--- src/rtl/tristate_bus_arbiter_if.sv ---
// Bus-side signal bundle for the tri-state bus arbiter.
// master: the arbiter, which drives ownership and enables.
// slave: the requester/driver side, which raises requests.
interface tristate_bus_arbiter_if #(
    parameter int N_REQ = 4
);
    logic [N_REQ-1:0]         req;
    logic [N_REQ-1:0]         grant;
    logic [N_REQ-1:0]         drive_en;
    logic [$clog2(N_REQ)-1:0] owner;
    logic                     bus_busy;
    logic                     preempt;

    modport master (
        input  req,
        output grant,
        output drive_en,
        output owner,
        output bus_busy,
        output preempt
    );

    modport slave (
        output req,
        input  grant,
        input  drive_en,
        input  owner,
        input  bus_busy,
        input  preempt
    );
endinterface

--- src/rtl/tristate_bus_arbiter.sv ---
// Round-robin owner sequencer for a shared three-state bus.
// Only one driver enable is high at a time. Between two owners there are
// exactly TA_CYCLES cycles with every enable low. An owner that keeps
// requesting for MAX_HOLD cycles is forced off the bus.
module tristate_bus_arbiter #(
    parameter int N_REQ     = 4,
    parameter int MAX_HOLD  = 8,
    parameter int TA_CYCLES = 1
) (
    input  logic                  clk,
    input  logic                  reset,
    tristate_bus_arbiter_if.master bus
);
    localparam int OW = $clog2(N_REQ);

    localparam logic [1:0] ST_IDLE  = 2'd0;
    localparam logic [1:0] ST_GRANT = 2'd1;
    localparam logic [1:0] ST_TURN  = 2'd2;

    logic [1:0]       state,      state_nx;
    logic [7:0]       hold_cnt,   hold_nx;
    logic [2:0]       ta_cnt,     ta_nx;
    logic [OW-1:0]    last,       last_nx;
    logic [OW-1:0]    owner_r,    owner_nx;
    logic [N_REQ-1:0] grant_r,    grant_nx;
    logic             bus_busy_r, busy_nx;
    logic             preempt_r,  preempt_nx;

    logic             any_req;
    logic [OW-1:0]    winner;
    logic [N_REQ-1:0] winner_oh;
    logic             owner_req;
    logic             hold_max;
    logic             ta_done;
    logic             arb_now;

    // First set request bit scanning circularly upward from l+1.
    // N_REQ is a power of two, so the index addition wraps by itself.
    function automatic logic [OW-1:0] rr_pick(input logic [N_REQ-1:0] r,
                                              input logic [OW-1:0]    l);
        logic [OW-1:0] idx;
        logic [OW-1:0] pick;
        logic          found;
        pick  = '0;
        found = 1'b0;
        for (int i = 1; i <= N_REQ; i++) begin
            idx = l + OW'(i);
            if (!found && r[idx]) begin
                pick  = idx;
                found = 1'b1;
            end
        end
        return pick;
    endfunction

    // Arbitration inputs and per-state terminal conditions.
    always_comb begin
        any_req   = |bus.req;
        winner    = rr_pick(bus.req, last);
        winner_oh = N_REQ'(1) << winner;
        owner_req = bus.req[owner_r];
        hold_max  = (hold_cnt == 8'(MAX_HOLD));
        ta_done   = (ta_cnt == 3'(TA_CYCLES));
    end

    // Next-state logic: release handling in GRANT, gap counting in TURNAROUND,
    // and a shared arbitration step used from IDLE and the last gap cycle.
    always_comb begin
        state_nx   = state;
        hold_nx    = hold_cnt;
        ta_nx      = ta_cnt;
        last_nx    = last;
        owner_nx   = owner_r;
        grant_nx   = grant_r;
        busy_nx    = bus_busy_r;
        preempt_nx = 1'b0;
        arb_now    = 1'b0;

        case (state)
            ST_GRANT: begin
                if (!owner_req || hold_max) begin
                    // A voluntary drop wins over a simultaneous hold limit,
                    // so preempt only fires while the owner still requests.
                    state_nx   = ST_TURN;
                    grant_nx   = '0;
                    last_nx    = owner_r;
                    ta_nx      = 3'd1;
                    busy_nx    = 1'b1;
                    preempt_nx = owner_req;
                end else begin
                    hold_nx = hold_cnt + 8'd1;
                end
            end
            ST_TURN: begin
                if (ta_done) begin
                    arb_now = 1'b1;
                end else begin
                    ta_nx = ta_cnt + 3'd1;
                end
            end
            default: begin
                arb_now = 1'b1;
            end
        endcase

        if (arb_now) begin
            if (any_req) begin
                state_nx = ST_GRANT;
                grant_nx = winner_oh;
                owner_nx = winner;
                hold_nx  = 8'd1;
                busy_nx  = 1'b1;
            end else begin
                state_nx = ST_IDLE;
                grant_nx = '0;
                busy_nx  = 1'b0;
            end
        end
    end

    // State and registered outputs; reset leaves req[0] with first priority.
    always_ff @(posedge clk) begin
        if (reset) begin
            state      <= ST_IDLE;
            hold_cnt   <= '0;
            ta_cnt     <= '0;
            last       <= OW'(N_REQ - 1);
            owner_r    <= '0;
            grant_r    <= '0;
            bus_busy_r <= 1'b0;
            preempt_r  <= 1'b0;
        end else begin
            state      <= state_nx;
            hold_cnt   <= hold_nx;
            ta_cnt     <= ta_nx;
            last       <= last_nx;
            owner_r    <= owner_nx;
            grant_r    <= grant_nx;
            bus_busy_r <= busy_nx;
            preempt_r  <= preempt_nx;
        end
    end

    assign bus.grant    = grant_r;
    assign bus.drive_en = grant_r;
    assign bus.owner    = owner_r;
    assign bus.bus_busy = bus_busy_r;
    assign bus.preempt  = preempt_r;
endmodule

--- src/flat_wrapper.sv ---
// flat-port wrapper written by rule: the top's interface ports become plain ports
module tristate_bus_arbiter_flat 
#(
    parameter int N_REQ     = 4,
    parameter int MAX_HOLD  = 8,
    parameter int TA_CYCLES = 1
)
  (clk, reset, bus_req, bus_grant, bus_drive_en, bus_owner, bus_bus_busy, bus_preempt);
  tristate_bus_arbiter_if #(.N_REQ(N_REQ)) bus_i ();
  input  logic clk;
  input  logic reset;
  input wire logic [$bits(bus_i.req)-1:0] bus_req;
  output wire logic [$bits(bus_i.grant)-1:0] bus_grant;
  output wire logic [$bits(bus_i.drive_en)-1:0] bus_drive_en;
  output wire logic [$bits(bus_i.owner)-1:0] bus_owner;
  output wire logic [$bits(bus_i.bus_busy)-1:0] bus_bus_busy;
  output wire logic [$bits(bus_i.preempt)-1:0] bus_preempt;
  assign bus_i.req = bus_req;
  assign bus_grant = bus_i.grant;
  assign bus_drive_en = bus_i.drive_en;
  assign bus_owner = bus_i.owner;
  assign bus_bus_busy = bus_i.bus_busy;
  assign bus_preempt = bus_i.preempt;
  tristate_bus_arbiter #(.N_REQ(N_REQ), .MAX_HOLD(MAX_HOLD), .TA_CYCLES(TA_CYCLES)) u_core (.clk(clk), .reset(reset), .bus(bus_i));
endmodule
--- config.mk ---
export PLATFORM = ihp-sg13g2
export DESIGN_NAME = tristate_bus_arbiter_flat
export DESIGN_NICKNAME = d
export VERILOG_FILES = /design/src/rtl/tristate_bus_arbiter_if.sv /design/src/rtl/tristate_bus_arbiter.sv /design/src/flat_wrapper.sv
export SDC_FILE = /design/constraint.sdc
export NUM_CORES = 1
export LEC_CHECK = 0
export BUFFER_PORTS_ARGS = -buffer_cell sg13g2_buf_4
export CORE_MARGIN = 22
export CORE_UTILIZATION = 56
export DETAILED_ROUTE_END_ITERATION = 10
export PLACE_DENSITY_LB_ADDON = 0.1
export SYNTH_ARGS = -nofsm -noshare
export SYNTH_HDL_FRONTEND = slang
export SYNTH_SLANG_ARGS = --single-unit
--- constraint.sdc ---
create_clock -name clk -period 3.1 [get_ports clk]
set_clock_uncertainty 0.2 [all_clocks]
set_input_delay 0.62 -clock clk [delete_from_list [all_inputs] [get_ports clk]]
set_output_delay 0.62 -clock clk [all_outputs]
set_load 0.005 [all_outputs]
--- ihp-sg13g2_excerpts/config.mk ---
# Some lines of ihp-sg13g2/config.mk
# The design's config.mk overrides what is set with ?=.
export DONT_USE_CELLS += \
sg13g2_lgcp_1 \
sg13g2_sighold \
sg13g2_slgcp_1 \
sg13g2_dfrbp_2
export IO_PLACER_V ?= Metal2
export IO_PLACER_H ?= Metal3
export CORE_MARGIN ?= 17.5
export PLACE_DENSITY ?= 0.65
export MIN_ROUTING_LAYER    ?= Metal2
export MAX_ROUTING_LAYER    ?= Metal5
--- ihp-sg13g2_excerpts/tech.lef ---
# Some lines of ihp-sg13g2/lef/sg13g2_tech.lef
LAYER Metal1
  TYPE ROUTING ;
  DIRECTION HORIZONTAL ;
  PITCH 0.42 ;
  WIDTH 0.16 ;
END Metal1
LAYER Metal2
  TYPE ROUTING ;
  DIRECTION VERTICAL ;
  PITCH 0.48 ;
  WIDTH 0.20 ;
END Metal2
LAYER Metal3
  TYPE ROUTING ;
  DIRECTION HORIZONTAL ;
  PITCH 0.42 ;
  WIDTH 0.20 ;
END Metal3
LAYER Metal4
  TYPE ROUTING ;
  DIRECTION VERTICAL ;
  PITCH 0.48 ;
  WIDTH 0.20 ;
END Metal4
LAYER Metal5
  TYPE ROUTING ;
  DIRECTION HORIZONTAL ;
  PITCH 0.42 ;
  WIDTH 0.20 ;
END Metal5
# Some lines of ihp-sg13g2/lef/sg13g2_stdcell.lef
SITE CoreSite
  CLASS CORE ;
  SIZE 0.48 BY 3.78 ;
END CoreSite
--- ihp-sg13g2_excerpts/setRC.tcl ---
# Some lines of ihp-sg13g2/setRC.tcl
# Resistance in kohm and capacitance in pF, per um of wire. Final timing uses extracted values instead.
set_layer_rc -layer Metal2 -resistance 2.53519E-03 -capacitance 1.69121E-04
set_layer_rc -layer Metal3 -resistance 1.54329E-03 -capacitance 1.82832E-04
set_layer_rc -layer Metal4 -resistance 6.31424E-04 -capacitance 1.66454E-04
set_layer_rc -layer Metal5 -resistance 6.84051E-04 -capacitance 8.57431E-05
set_wire_rc -signal -resistance 2.07259E-03 -capacitance 1.73072E-04
set_wire_rc -clock -resistance 2.48603E-03 -capacitance 1.44812E-04
--- ihp-sg13g2_excerpts/cells.lib ---
/* An excerpt, not the whole library; the values are those that the flow read. Cells: for some kinds
   of gate, the type with the most instances after synthesis (run 1). It also covers part of the
   worst setup path after layout (run 1). Delay tables are given for some arcs of that path.
   Everything else is left out. */
/* ihp-sg13g2/lib/sg13g2_stdcell_typ_1p20V_25C.lib */
library (sg13g2_stdcell_typ_1p20V_25C) {
  delay_model : table_lookup;
  capacitive_load_unit (1,pf);
  leakage_power_unit : "1pW";
  time_unit : "1ns";
  voltage_unit : "1V";
  nom_temperature : 25;
  nom_voltage : 1.2;
  operating_conditions (sg13g2_stdcell_typ_1p20V_25C) {
    process : 1;
    temperature : 25;
    voltage : 1.2;
  }
  lu_table_template (TIMING_DELAY_7x7ds1) {
    variable_1 : input_net_transition;
    variable_2 : total_output_net_capacitance;
  }
  cell (sg13g2_a21oi_1) {
    area : 9.072;
    cell_leakage_power : 114.477;
    pin (Y) {
      direction : "output";
      function : "!((A1*A2)+B1)";
      timing () {
        related_pin : "A2";
        timing_sense : negative_unate;
        timing_type : combinational;
        cell_rise (TIMING_DELAY_7x7ds1) {
          index_1 ("0.0186, 0.0966, 0.174, 0.3294, 0.6408, 1.263, 2.5074");
          index_2 ("0.001, 0.0234, 0.039, 0.0648, 0.108, 0.18, 0.3");
          values ( \
            "0.0549455, 0.186451, 0.276798, 0.42621, 0.675843, 1.09195, 1.7847", \
            "0.0831245, 0.219637, 0.310125, 0.459486, 0.709508, 1.12567, 1.81979", \
            "0.100136, 0.247476, 0.338835, 0.488364, 0.738427, 1.15533, 1.84734", \
            "0.12236, 0.296557, 0.393826, 0.546295, 0.796906, 1.21322, 1.90683", \
            "0.149599, 0.375366, 0.487611, 0.654506, 0.914106, 1.33362, 2.02739", \
            "0.180584, 0.486707, 0.627909, 0.826543, 1.11728, 1.56075, 2.26428", \
            "0.221985, 0.635455, 0.826465, 1.08257, 1.43728, 1.94731, 2.70578" \
          );
        }
      }
    }
    pin (A1) {
      direction : "input";
      capacitance : 0.00301392;
    }
    pin (A2) {
      direction : "input";
      capacitance : 0.00304949;
    }
    pin (B1) {
      direction : "input";
      capacitance : 0.00287829;
    }
  }
  cell (sg13g2_dfrbpq_1) {
    area : 48.9888;
    cell_leakage_power : 510.516;
    pin (Q) {
      direction : "output";
      function : "IQ";
    }
    pin (CLK) {
      direction : "input";
      capacitance : 0.00276968;
    }
    pin (D) {
      direction : "input";
      capacitance : 0.00141962;
    }
    pin (RESET_B) {
      direction : "input";
      capacitance : 0.00508666;
    }
    ff (IQ,IQN) {
      clear : "RESET_B'";
      clocked_on : "CLK";
      next_state : "D";
    }
  }
  cell (sg13g2_mux2_1) {
    area : 18.144;
    pin (X) {
      direction : "output";
      function : "(!S*A0)+(S*A1)";
      timing () {
        related_pin : "A0";
        timing_sense : positive_unate;
        timing_type : combinational;
        cell_rise (TIMING_DELAY_7x7ds1) {
          index_1 ("0.0186, 0.0966, 0.174, 0.3294, 0.6408, 1.263, 2.5074");
          index_2 ("0.001, 0.0234, 0.039, 0.0648, 0.108, 0.18, 0.3");
          values ( \
            "0.0777625, 0.147273, 0.190965, 0.26268, 0.382368, 0.581847, 0.913768", \
            "0.112718, 0.182556, 0.226343, 0.298075, 0.417865, 0.617136, 0.948978", \
            "0.136505, 0.207222, 0.25115, 0.32316, 0.442973, 0.642231, 0.974335", \
            "0.170835, 0.242963, 0.286643, 0.35909, 0.479003, 0.678387, 1.01013", \
            "0.218396, 0.296652, 0.339802, 0.411553, 0.53116, 0.730301, 1.06282", \
            "0.278558, 0.370748, 0.41202, 0.483438, 0.602774, 0.802315, 1.13396", \
            "0.350312, 0.463567, 0.511556, 0.583101, 0.703297, 0.902573, 1.23461" \
          );
        }
      }
    }
    pin (A0) {
      direction : "input";
      capacitance : 0.00278055;
    }
    pin (A1) {
      direction : "input";
      capacitance : 0.00288461;
    }
    pin (S) {
      direction : "input";
      capacitance : 0.00505031;
    }
  }
  cell (sg13g2_nor2_1) {
    area : 7.2576;
    cell_leakage_power : 82.9235;
    pin (Y) {
      direction : "output";
      function : "!(A+B)";
      timing () {
        related_pin : "B";
        timing_sense : negative_unate;
        timing_type : combinational;
        cell_fall (TIMING_DELAY_7x7ds1) {
          index_1 ("0.0186, 0.0966, 0.174, 0.3294, 0.6408, 1.263, 2.5074");
          index_2 ("0.001, 0.0234, 0.039, 0.0648, 0.108, 0.18, 0.3");
          values ( \
            "0.0219387, 0.0737406, 0.108211, 0.165142, 0.260506, 0.419373, 0.68405", \
            "0.0431965, 0.119781, 0.157191, 0.215366, 0.310773, 0.469518, 0.734276", \
            "0.0545436, 0.154157, 0.198188, 0.261703, 0.359724, 0.518755, 0.783124", \
            "0.0688692, 0.205559, 0.262306, 0.339533, 0.449556, 0.615191, 0.880689", \
            "0.0873237, 0.280785, 0.358076, 0.459941, 0.597672, 0.790102, 1.0737", \
            "0.10902, 0.384406, 0.495475, 0.63532, 0.822689, 1.06863, 1.40788", \
            "0.131103, 0.515321, 0.67762, 0.882984, 1.14255, 1.48329, 1.92656" \
          );
        }
      }
    }
    pin (A) {
      direction : "input";
      capacitance : 0.00304068;
    }
    pin (B) {
      direction : "input";
      capacitance : 0.00291906;
    }
  }
  cell (sg13g2_o21ai_1) {
    area : 9.072;
    cell_leakage_power : 126.64;
    pin (Y) {
      direction : "output";
      function : "!((A1+A2)*B1)";
    }
    pin (A1) {
      direction : "input";
      capacitance : 0.00337155;
    }
    pin (A2) {
      direction : "input";
      capacitance : 0.0033406;
    }
    pin (B1) {
      direction : "input";
      capacitance : 0.00320963;
    }
  }
}
The excerpt's cells in the synthesized netlist (run 1)
Instances and area
  dfrbpq_1: count 23, area of all instances 1126.7 um^2
  nor2_1: count 20, area of all instances 145.2 um^2
  a21oi_1: count 13, area of all instances 117.9 um^2
  o21ai_1: count 10, area of all instances 90.7 um^2
  mux2_1: count 2, area of all instances 36.3 um^2
  other types (27): count 81, area of all instances 832.8 um^2
  all cells: count 149, area of all instances 2349.6 um^2

Slew, load and delay along the final worst setup path (run 1)
With extracted wires. A load is pins plus wire; the timer also models wire resistance, so a delay can differ from the table's value at that load.
Launch
  path type: input to register
  arrival at the input port: 0.6200 ns
Arc by arc
  buf_4: pins A to X, edges rise to rise, input wire delay 0.0001 ns, input transition 0.0002 ns, fanout 5, output load 0.0241 pF, cell delay 0.0798 ns, arrival at the output 0.6999 ns
  mux2_1: pins A0 to X, edges rise to rise, input wire delay 0.0001 ns, input transition 0.0390 ns, fanout 3, output load 0.0129 pF, cell delay 0.1238 ns, arrival at the output 0.8237 ns
  nand4_1: pins D to Y, edges rise to fall, input wire delay 0.0001 ns, input transition 0.0671 ns, fanout 7, output load 0.0287 pF, cell delay 0.3205 ns, arrival at the output 1.1443 ns
  a21oi_1: pins A2 to Y, edges fall to rise, input wire delay 0.0003 ns, input transition 0.3378 ns, fanout 1, output load 0.0071 pF, cell delay 0.1707 ns, arrival at the output 1.3153 ns
  xnor2_1: pins B to Y, edges rise to rise, input wire delay 0.0000 ns, input transition 0.1152 ns, fanout 1, output load 0.0060 pF, cell delay 0.1206 ns, arrival at the output 1.4360 ns
  nor2_1: pins B to Y, edges rise to fall, input wire delay 0.0001 ns, input transition 0.0905 ns, fanout 1, output load 0.0017 pF, cell delay 0.0439 ns, arrival at the output 1.4800 ns
End of the path
  arrival: 1.4800 ns
  required time: 2.9860 ns
  slack: 1.5061 ns

==> metrics.log, run 1 <==
INFO  metric period_minus_slack = 1.59 ns
INFO  metric setup_viol = 0
INFO  metric library_cell_with_the_highest_instance_count_after_synthesis = sg13g2_dfrbpq_1
INFO  metric critPathLaunch = bus_req[1]
INFO  metric worstSetupEndpointType = register
INFO  metric max_transition_viols_final = 0
INFO  metric metal4_usage = 0.000799
INFO  metric grt.total_usage = 0.0470
INFO  metric dieWidth = 109 µm
INFO  metric global_route.overflow_total = 0
INFO  metric metal3_wirelength = 1640 µm
INFO  metric critPathLaunchType = primary input
INFO  metric floorplan.initialDensity = 0.604
INFO  metric worstReg2RegStart = u_core.state[0]
INFO  metric p_leak = 0.0817 µW
INFO  metric fin_crit_sh = 0.514
INFO  metric synth_compound_gate_area_share = 0.141
INFO  metric yosysSeqAreaShare = 0.480
INFO  metric critical_path_required = 2.99 ns
INFO  metric ant_nets = 0
INFO  metric diodes = 0
INFO  metric grt_util_metal3 = 0.0707
INFO  metric timing.setup.tns = 0 ns
INFO  metric average_wire_length_per_cell_after_detail_routing = between 15 and 20 µm
INFO  metric yosys_warnings = 1
INFO  metric synthMuxAreaShare = 0.0154
INFO  metric timing.critical_path.fanout_max = 7
INFO  metric grt_antenna_before_repair = 0
INFO  metric die_area = roughly 12,000 µm²
INFO  metric post_cts.repair.setup_buffers = 0
INFO  metric post_synth_inst_count = 149
INFO  metric maxCapViolations = 0
INFO  metric wirelength = 3740 µm
INFO  metric synth.avg_cell_area = 15.8 µm²
INFO  metric number_of_global_route_vias_before_repair = 1,085
INFO  metric post-synth-top-area-cell = sg13g2_dfrbpq_1
INFO  metric cts.sinks = 23
INFO  metric synth.top_cell.area_share = 0.480
INFO  metric placeableCoreArea = 3890 µm²
INFO  metric numCtsBuffers = 5
INFO  metric first_iter_violations = slightly below 100
INFO  metric tritoncts = built
INFO  metric hold_violations = 0
INFO  metric max_slew_margin = 0.838
INFO  metric rows = 16
INFO  metric die_y = between 100 and 150 µm
INFO  metric p_per_area = 241 nW/µm²
INFO  metric post-dp-hpwl = 2930 µm
INFO  metric fanout_violations = 0
INFO  metric setup.worst_path.end = u_core.hold_cnt[5]
INFO  metric design_power_total = 664 µW
INFO  metric clk_latency = 0.20 ns
INFO  metric cts.clk_slew.worst_paths = ~0.07 ns
INFO  metric groute.layer.metal2.usage = 0.123
INFO  metric post_drt_via_cell_ratio = 5.65
INFO  metric synth-xor-area-share = 0.0494
INFO  metric ys_seq_elements = 23
INFO  metric ys_top_cells_by_count = 23 x sg13g2_dfrbpq_1, 20 x sg13g2_nor2_1, 13 x sg13g2_a21oi_1
INFO  metric route.metal4.wl = 124 µm
INFO  metric setup_repair_after_global_routing_missed_its_margin = false
INFO  metric grt_pass1_wl = 6230 µm
INFO  metric design.portCount = 18
INFO  metric post_synth_main_area_contributors = sg13g2_dfrbpq_1 48%, sg13g2_nor2_1 6.2%, sg13g2_a21oi_1 5.0%
INFO  metric gpl.final_weighted_congestion = 0.504
INFO  metric path_class = in2reg
INFO  metric fmax = roughly 630 MHz
INFO  metric port-buffer-count = 17
INFO  metric postSynth.topFlopCell = sg13g2_dfrbpq_1
INFO  metric reg2reg_depth = 6
INFO  metric drive_above_1_share = 0.143
INFO  metric detailroute.via_count = 1,068
INFO  metric cts.path.max_buffers = 2
INFO  metric worstHoldPathType = reg2reg
INFO  metric grt_max_degree = 9
INFO  metric htree_levels = 2
INFO  metric nets = 196
INFO  metric detail_route.drc_violations = 0
INFO  metric timing_worst_slew_pin_value = 0.405 ns
INFO  metric syn_to_final_growth = 17.5%
INFO  metric peakVddDrop = 1.37 mV
INFO  metric synthesis.area = 2350 µm²
INFO  metric worst-r2r-setup-slack = 1.58 ns
INFO  metric metal2_length = 1980 µm
INFO  metric synth-simple-area-share = 0.262
INFO  metric global_route.peak_usage_layer = Metal2
INFO  metric synth_comb_area_leader = simple AND/OR/NAND/NOR gates
INFO  metric arrival = 1.48 ns
INFO  metric tap_cells = 0
INFO  metric outcome = finished, final reports clean
INFO  metric clockRootBuffer = sg13g2_buf_2
INFO  metric number_of_iterations_in_the_first_detailed_routing_pass = 4
INFO  metric netlist-cell-type-count = 32
INFO  metric postCtsHoldBufs = 0
INFO  metric r2r_end = u_core.hold_cnt[5]
INFO  metric post_cts_resized = 0
## per-stage QoR
stage | hold slack [ns] | cell area (µm²) | cells | util | worst slack, ns
CTS | 0.129 | 2760 | 189 | 0.710 | 1.53
floorplan | 0.0862 | 2510 | 171 | - | 1.60
finish | 0.123 | 2760 | 189 | 0.710 | 1.51
global route | 0.157 | 2760 | 189 | 0.710 | 1.46
global placement | 0.0982 | 2710 | 183 | 0.697 | 1.32
detailed placement | 0.107 | 2710 | 183 | 0.697 | 1.32
## power by group
part | internal [µW] | switching [µW]
clock network | 33.3 | 60.3
registers | 432 | 20.3
logic | 57.7 | 60.1
## routing by layer
metal   part of all wire  vias up
Metal1                 -      583
Metal2              0.53      466
Metal3              0.44       19
Metal4             0.033        0
Metal5                 0        -
## state kept, by name, indices dropped and copies added, names as in the netlist
| signal | flops |
|---|---|
| u_core.bus.bus_busy | 1 |
| u_core.bus.drive_en | 4 |
| u_core.bus.owner | 2 |
| u_core.bus.preempt | 1 |
| u_core.hold_cnt | 8 |
| u_core.last | 2 |
| u_core.state | 2 |
| u_core.ta_cnt | 3 |
## final cells by class
cell class / instances / area (µm²)
fill: 205 / 1130
sequential: 23 / 1130
multi-input combinational: 108 / 1100
timing repair buffer: 21 / 276
tie: 23 / 167
clock buffer: 5 / 45.4
inverter: 8 / 43.5
clock inverter: 1 / 5.44
## placed cells by master, fill, tap and decap left out, drive strengths merged
cell type	count
o21ai	10
buf	26
nand3	6
nor2	20
a21oi	15
mux2	2
or4	3
nor2b	7
inv	9
or2	3
nand4	4
nand2	3
dfrbpq	23
and2	2
tiehi	23
a22oi	1
a21o	3
and3	1
or3	1
nor3	4
nand2b	9
nor4	2
a221oi	3
xor2	1
nand3b	1
xnor2	7
## worst max-delay path, stage by stage
cell	delay, ns
sg13g2_buf_4	0.08
sg13g2_mux2_1	0.12
sg13g2_nand4_1	0.32
sg13g2_a21oi_1	0.17
sg13g2_xnor2_1	0.12
sg13g2_nor2_1	0.04
## kinds of logic after synthesis
kind of cell / count (synthesis)
simple gates: 66
compound gates: 32
flops: 23
buf+inv: 17
xor+xnor: 8
mux: 2
other cells: 1
## worst min-delay path by stage
stage,start,endpoint,depth (start not counted)
2_1_floorplan,u_core.bus.bus_busy,u_core.bus.bus_busy,2
3_3_place_gp,u_core.bus.bus_busy,u_core.bus.bus_busy,2
3_5_place_dp,u_core.bus.bus_busy,u_core.bus.bus_busy,2
4_1_cts,u_core.bus.bus_busy,u_core.bus.bus_busy,2
5_1_grt,u_core.bus.bus_busy,u_core.bus.bus_busy,2
6_report,u_core.bus.bus_busy,u_core.bus.bus_busy,2
No activity file was read; power rests on OpenSTA's default activity.
==> run 2, diff against run 1 <==
--- a/config.mk
+++ b/config.mk
@@ -7,7 +7,7 @@
 export LEC_CHECK = 0
 export BUFFER_PORTS_ARGS = -buffer_cell sg13g2_buf_4
 export CORE_MARGIN = 22
-export CORE_UTILIZATION = 56
+export CORE_UTILIZATION = 51
 export DETAILED_ROUTE_END_ITERATION = 10
 export PLACE_DENSITY_LB_ADDON = 0.1
 export SYNTH_ARGS = -nofsm -noshare
==> constraint.sdc (replaced) <==
create_clock -name clk -period 1.4 [get_ports clk]
set_clock_uncertainty 0.2 [all_clocks]
set_input_delay 0.28 -clock clk [delete_from_list [all_inputs] [get_ports clk]]
set_output_delay 0.28 -clock clk [all_outputs]
set_load 0.005 [all_outputs]
==> run 2 against run 1 <==
Non-clock buffer count up 9. Register-to-register slack worse by 1.5 ns. Via count up 0.37%. Flip-flop and latch count unchanged. Largest power group unchanged. Critical path depth unchanged. Critical endpoint is now u_core.bus.bus_busy. Highest routed layer unchanged. Cell count up 4.8%. Worst setup slack worse by 1.4 ns. First-iteration DRC count down 25%.
==> metrics.log, run 2 (synthesis gave the netlist of run 1 again) <==
INFO  metric number_of_global_route_vias_before_repair = 1,086 (was 1,085)
INFO  metric largest_register_ff_count = 8 (unchanged)
INFO  metric postCtsHoldBufs = 0 (unchanged)
INFO  metric p_per_area = 522 nW/µm² (was 241 nW/µm²)
INFO  metric setup_viol = 0 (unchanged)
INFO  metric cts.clk_slew.worst_paths = 0.07 ns (about the same)
INFO  metric fmax = approximately 750 MHz
INFO  metric fin_hold_ws = 0.0373 ns (was 0.123 ns)
INFO  metric tap_cells = 0 (unchanged)
INFO  metric layout.cell_area.non_filler = 2840 µm² (was 2760 µm²)
INFO  metric swShare = 0.212 (about the same)
INFO  metric die_y = 112 µm (was 109 µm)
INFO  metric arrival = 1.19 ns (was 1.48 ns)
INFO  metric die_area = 12,500 µm² (was 11,800 µm²)
INFO  metric outcome = finished, final reports clean (unchanged)
INFO  metric detail_route.drc_violations = 0 (unchanged)
INFO  metric post-dp-hpwl = 3150 µm (was 2930 µm)
INFO  metric timing_worst_slew_pin_value = 0.209 ns (was 0.405 ns)
INFO  metric grt_pass1_wl = 6480 µm (was 6230 µm)
INFO  metric drive_above_1_share = 0.167 (was 0.143)
INFO  metric cts.sinks = 23 (unchanged)
INFO  metric timing.critical_path.fanout_max = 6 (was 7)
INFO  metric post_cts_resized = 0 (unchanged)
INFO  metric htree_levels = 2 (unchanged)
INFO  metric comb_power_share = 0.185 (was 0.177)
INFO  metric floorplan.initialDensity = 0.540 (was 0.604)
INFO  metric grt_antenna_before_repair = 0 (unchanged)
INFO  metric maxCapViolations = 0 (unchanged)
INFO  metric post_drt_via_cell_ratio = 5.41 (was 5.65)
INFO  metric dieWidth = 112 µm (was 109 µm)
INFO  metric internal-power = 1170 µW (was 523 µW)
INFO  metric port-buffer-count = 17 (unchanged)
INFO  metric nets = 205 (was 196)
INFO  metric tritoncts = built (unchanged)
INFO  metric ant_nets = 0 (unchanged)
INFO  metric mostFrequentLayoutCells = 23 x sg13g2_tiehi, 21 x sg13g2_dfrbpq_1, 20 x sg13g2_nor2_1 (was 23 x sg13g2_dfrbpq_1, 23 x sg13g2_tiehi, 20 x sg13g2_nor2_1)
INFO  metric setup_repair_after_global_routing_missed_its_margin = false (unchanged)
INFO  metric numCtsBuffers = 5 (unchanged)
INFO  metric cts.path.max_buffers = 2 (unchanged)
INFO  metric global_route.overflow_total = 0 (unchanged)
INFO  metric power.share.clock = 0.140 (was 0.141)
INFO  metric design_power_total = 1480 µW (was 664 µW)
INFO  metric timing.setup.tns = 0 ns (unchanged)
INFO  metric max_transition_viols_final = 0 (unchanged)
INFO  metric post_cts.repair.setup_buffers = 0 (unchanged)
INFO  metric final_core_util = 0.654 (was 0.710)
INFO  metric layout_commonest_cell = sg13g2_tiehi
INFO  metric critPathLaunchType = register (was primary input)
INFO  metric fin_crit_sh = 0.950
INFO  metric peakVddDrop = 2.30 mV (was 1.37 mV)
INFO  metric clockRootBuffer = sg13g2_buf_2 (unchanged)
INFO  metric p_leak = 0.106 µW (was 0.0817 µW)
INFO  metric grt_max_degree = 9 (unchanged)
INFO  metric worstSetupEndpointType = register (unchanged)
INFO  metric design.portCount = 18 (unchanged)
INFO  metric hold_violations = 0 (unchanged)
INFO  metric diodes = 0 (unchanged)
INFO  metric rows = 17 (was 16)
INFO  metric placed_area = 2780 µm² (was 2710 µm²)
INFO  metric fillers = 229 (was 205)
INFO  metric wirelength = 3890 µm (was 3740 µm)
INFO  metric power_switching = 315 µW (was 141 µW)
INFO  metric biggest_register = u_core.hold_cnt (unchanged)
INFO  metric first_iter_violations = 73 (was 97)
INFO  metric syn_to_final_growth = 21.0% (was 17.5%)
INFO  metric fanout_violations = 0 (unchanged)
INFO  metric share_seq_of_total_power = 0.676 (was 0.682)
INFO  metric worstHoldPathType = in2reg (was reg2reg)
INFO  metric grt.total_usage = 0.0475 (was 0.0470)
INFO  metric gpl.final_weighted_congestion = 0.467 (was 0.504)
INFO  metric number_of_iterations_in_the_first_detailed_routing_pass = 4 (unchanged)
INFO  metric critical_path_required = 1.26 ns (was 2.99 ns)
INFO  metric path_class = reg2reg (was in2reg)
INFO  metric max_slew_margin = 0.917 (was 0.838)
INFO  metric placeableCoreArea = 4350 µm² (was 3890 µm²)
INFO  metric period_minus_slack = 1.33 ns
INFO  metric clk_latency = 0.20 ns (about the same)
INFO  metric detailroute.via_count = 1,072 (was 1,068)
INFO  metric average_wire_length_per_cell_after_detail_routing = 19.7 µm (was 19.8 µm)
-- run 2: through the flow --
stage | worst slack (ns) | instances
after floorplan | 0.183 | 171
after global placement | 0.0756 | 192
after detailed placement | 0.0514 | 192
after CTS | 0.0536 | 198
after global routing | 0.0161 | 198
final | 0.0700 | 198
-- run 2: final timing paths --
check	start	endpoint	slack (ns)	cells past startpoint
setup reg to reg	u_core.hold_cnt[5]	u_core.bus.bus_busy	0.07	6
setup / recovery	u_core.hold_cnt[5]	u_core.bus.bus_busy	0.07	6
hold reg to reg	u_core.bus.drive_en[2]	u_core.bus.drive_en[2]	0.12	2
hold / removal	reset	u_core.bus.owner[1]	0.04	2
-- run 2: power groups by stage --
| stage | logic, µW | clock network (µW) | registers [µW] |
|---|---|---|---|
| 2_1_floorplan | 174 | 0 | 1010 |
| 3_3_place_gp | 269 | 0 | 1020 |
| 3_5_place_dp | 275 | 0 | 1020 |
| 4_1_cts | 276 | 219 | 1000 |
| 5_1_grt | 310 | 237 | 1010 |
| 6_report | 274 | 207 | 1000 |
-- run 2: worst max-delay path, cell delays in order, from the launching register on --
cell and delay, ns:
sg13g2_dfrbpq_2 0.21, sg13g2_or4_1 0.22, sg13g2_nor4_2 0.12, sg13g2_buf_2 0.12, sg13g2_a21oi_2 0.06, sg13g2_or2_1 0.13, sg13g2_a221oi_1 0.14
-- run 2: final cells by class --
cell class / instances / area [µm²] / area share
Clock buffer: 5 / 45.4 / 0.0160
Clock inverter: 1 / 5.44 / 0.00191
Inverter: 8 / 43.5 / 0.0153
Multi-Input combinational cell: 108 / 1100 / 0.386
Sequential cell: 23 / 1130 / 0.398
Tie cell: 23 / 167 / 0.0587
Timing Repair Buffer: 30 / 354 / 0.124
-- run 2: layer usage --
layer / GRT usage / up-vias / wire length, µm
Metal4: 0 / 0 / 80
Metal3: 0.0718 / 19 / 1590
Metal5: 0 / - / 0
Metal1: - / 602 / -
Metal2: 0.125 / 451 / 2220
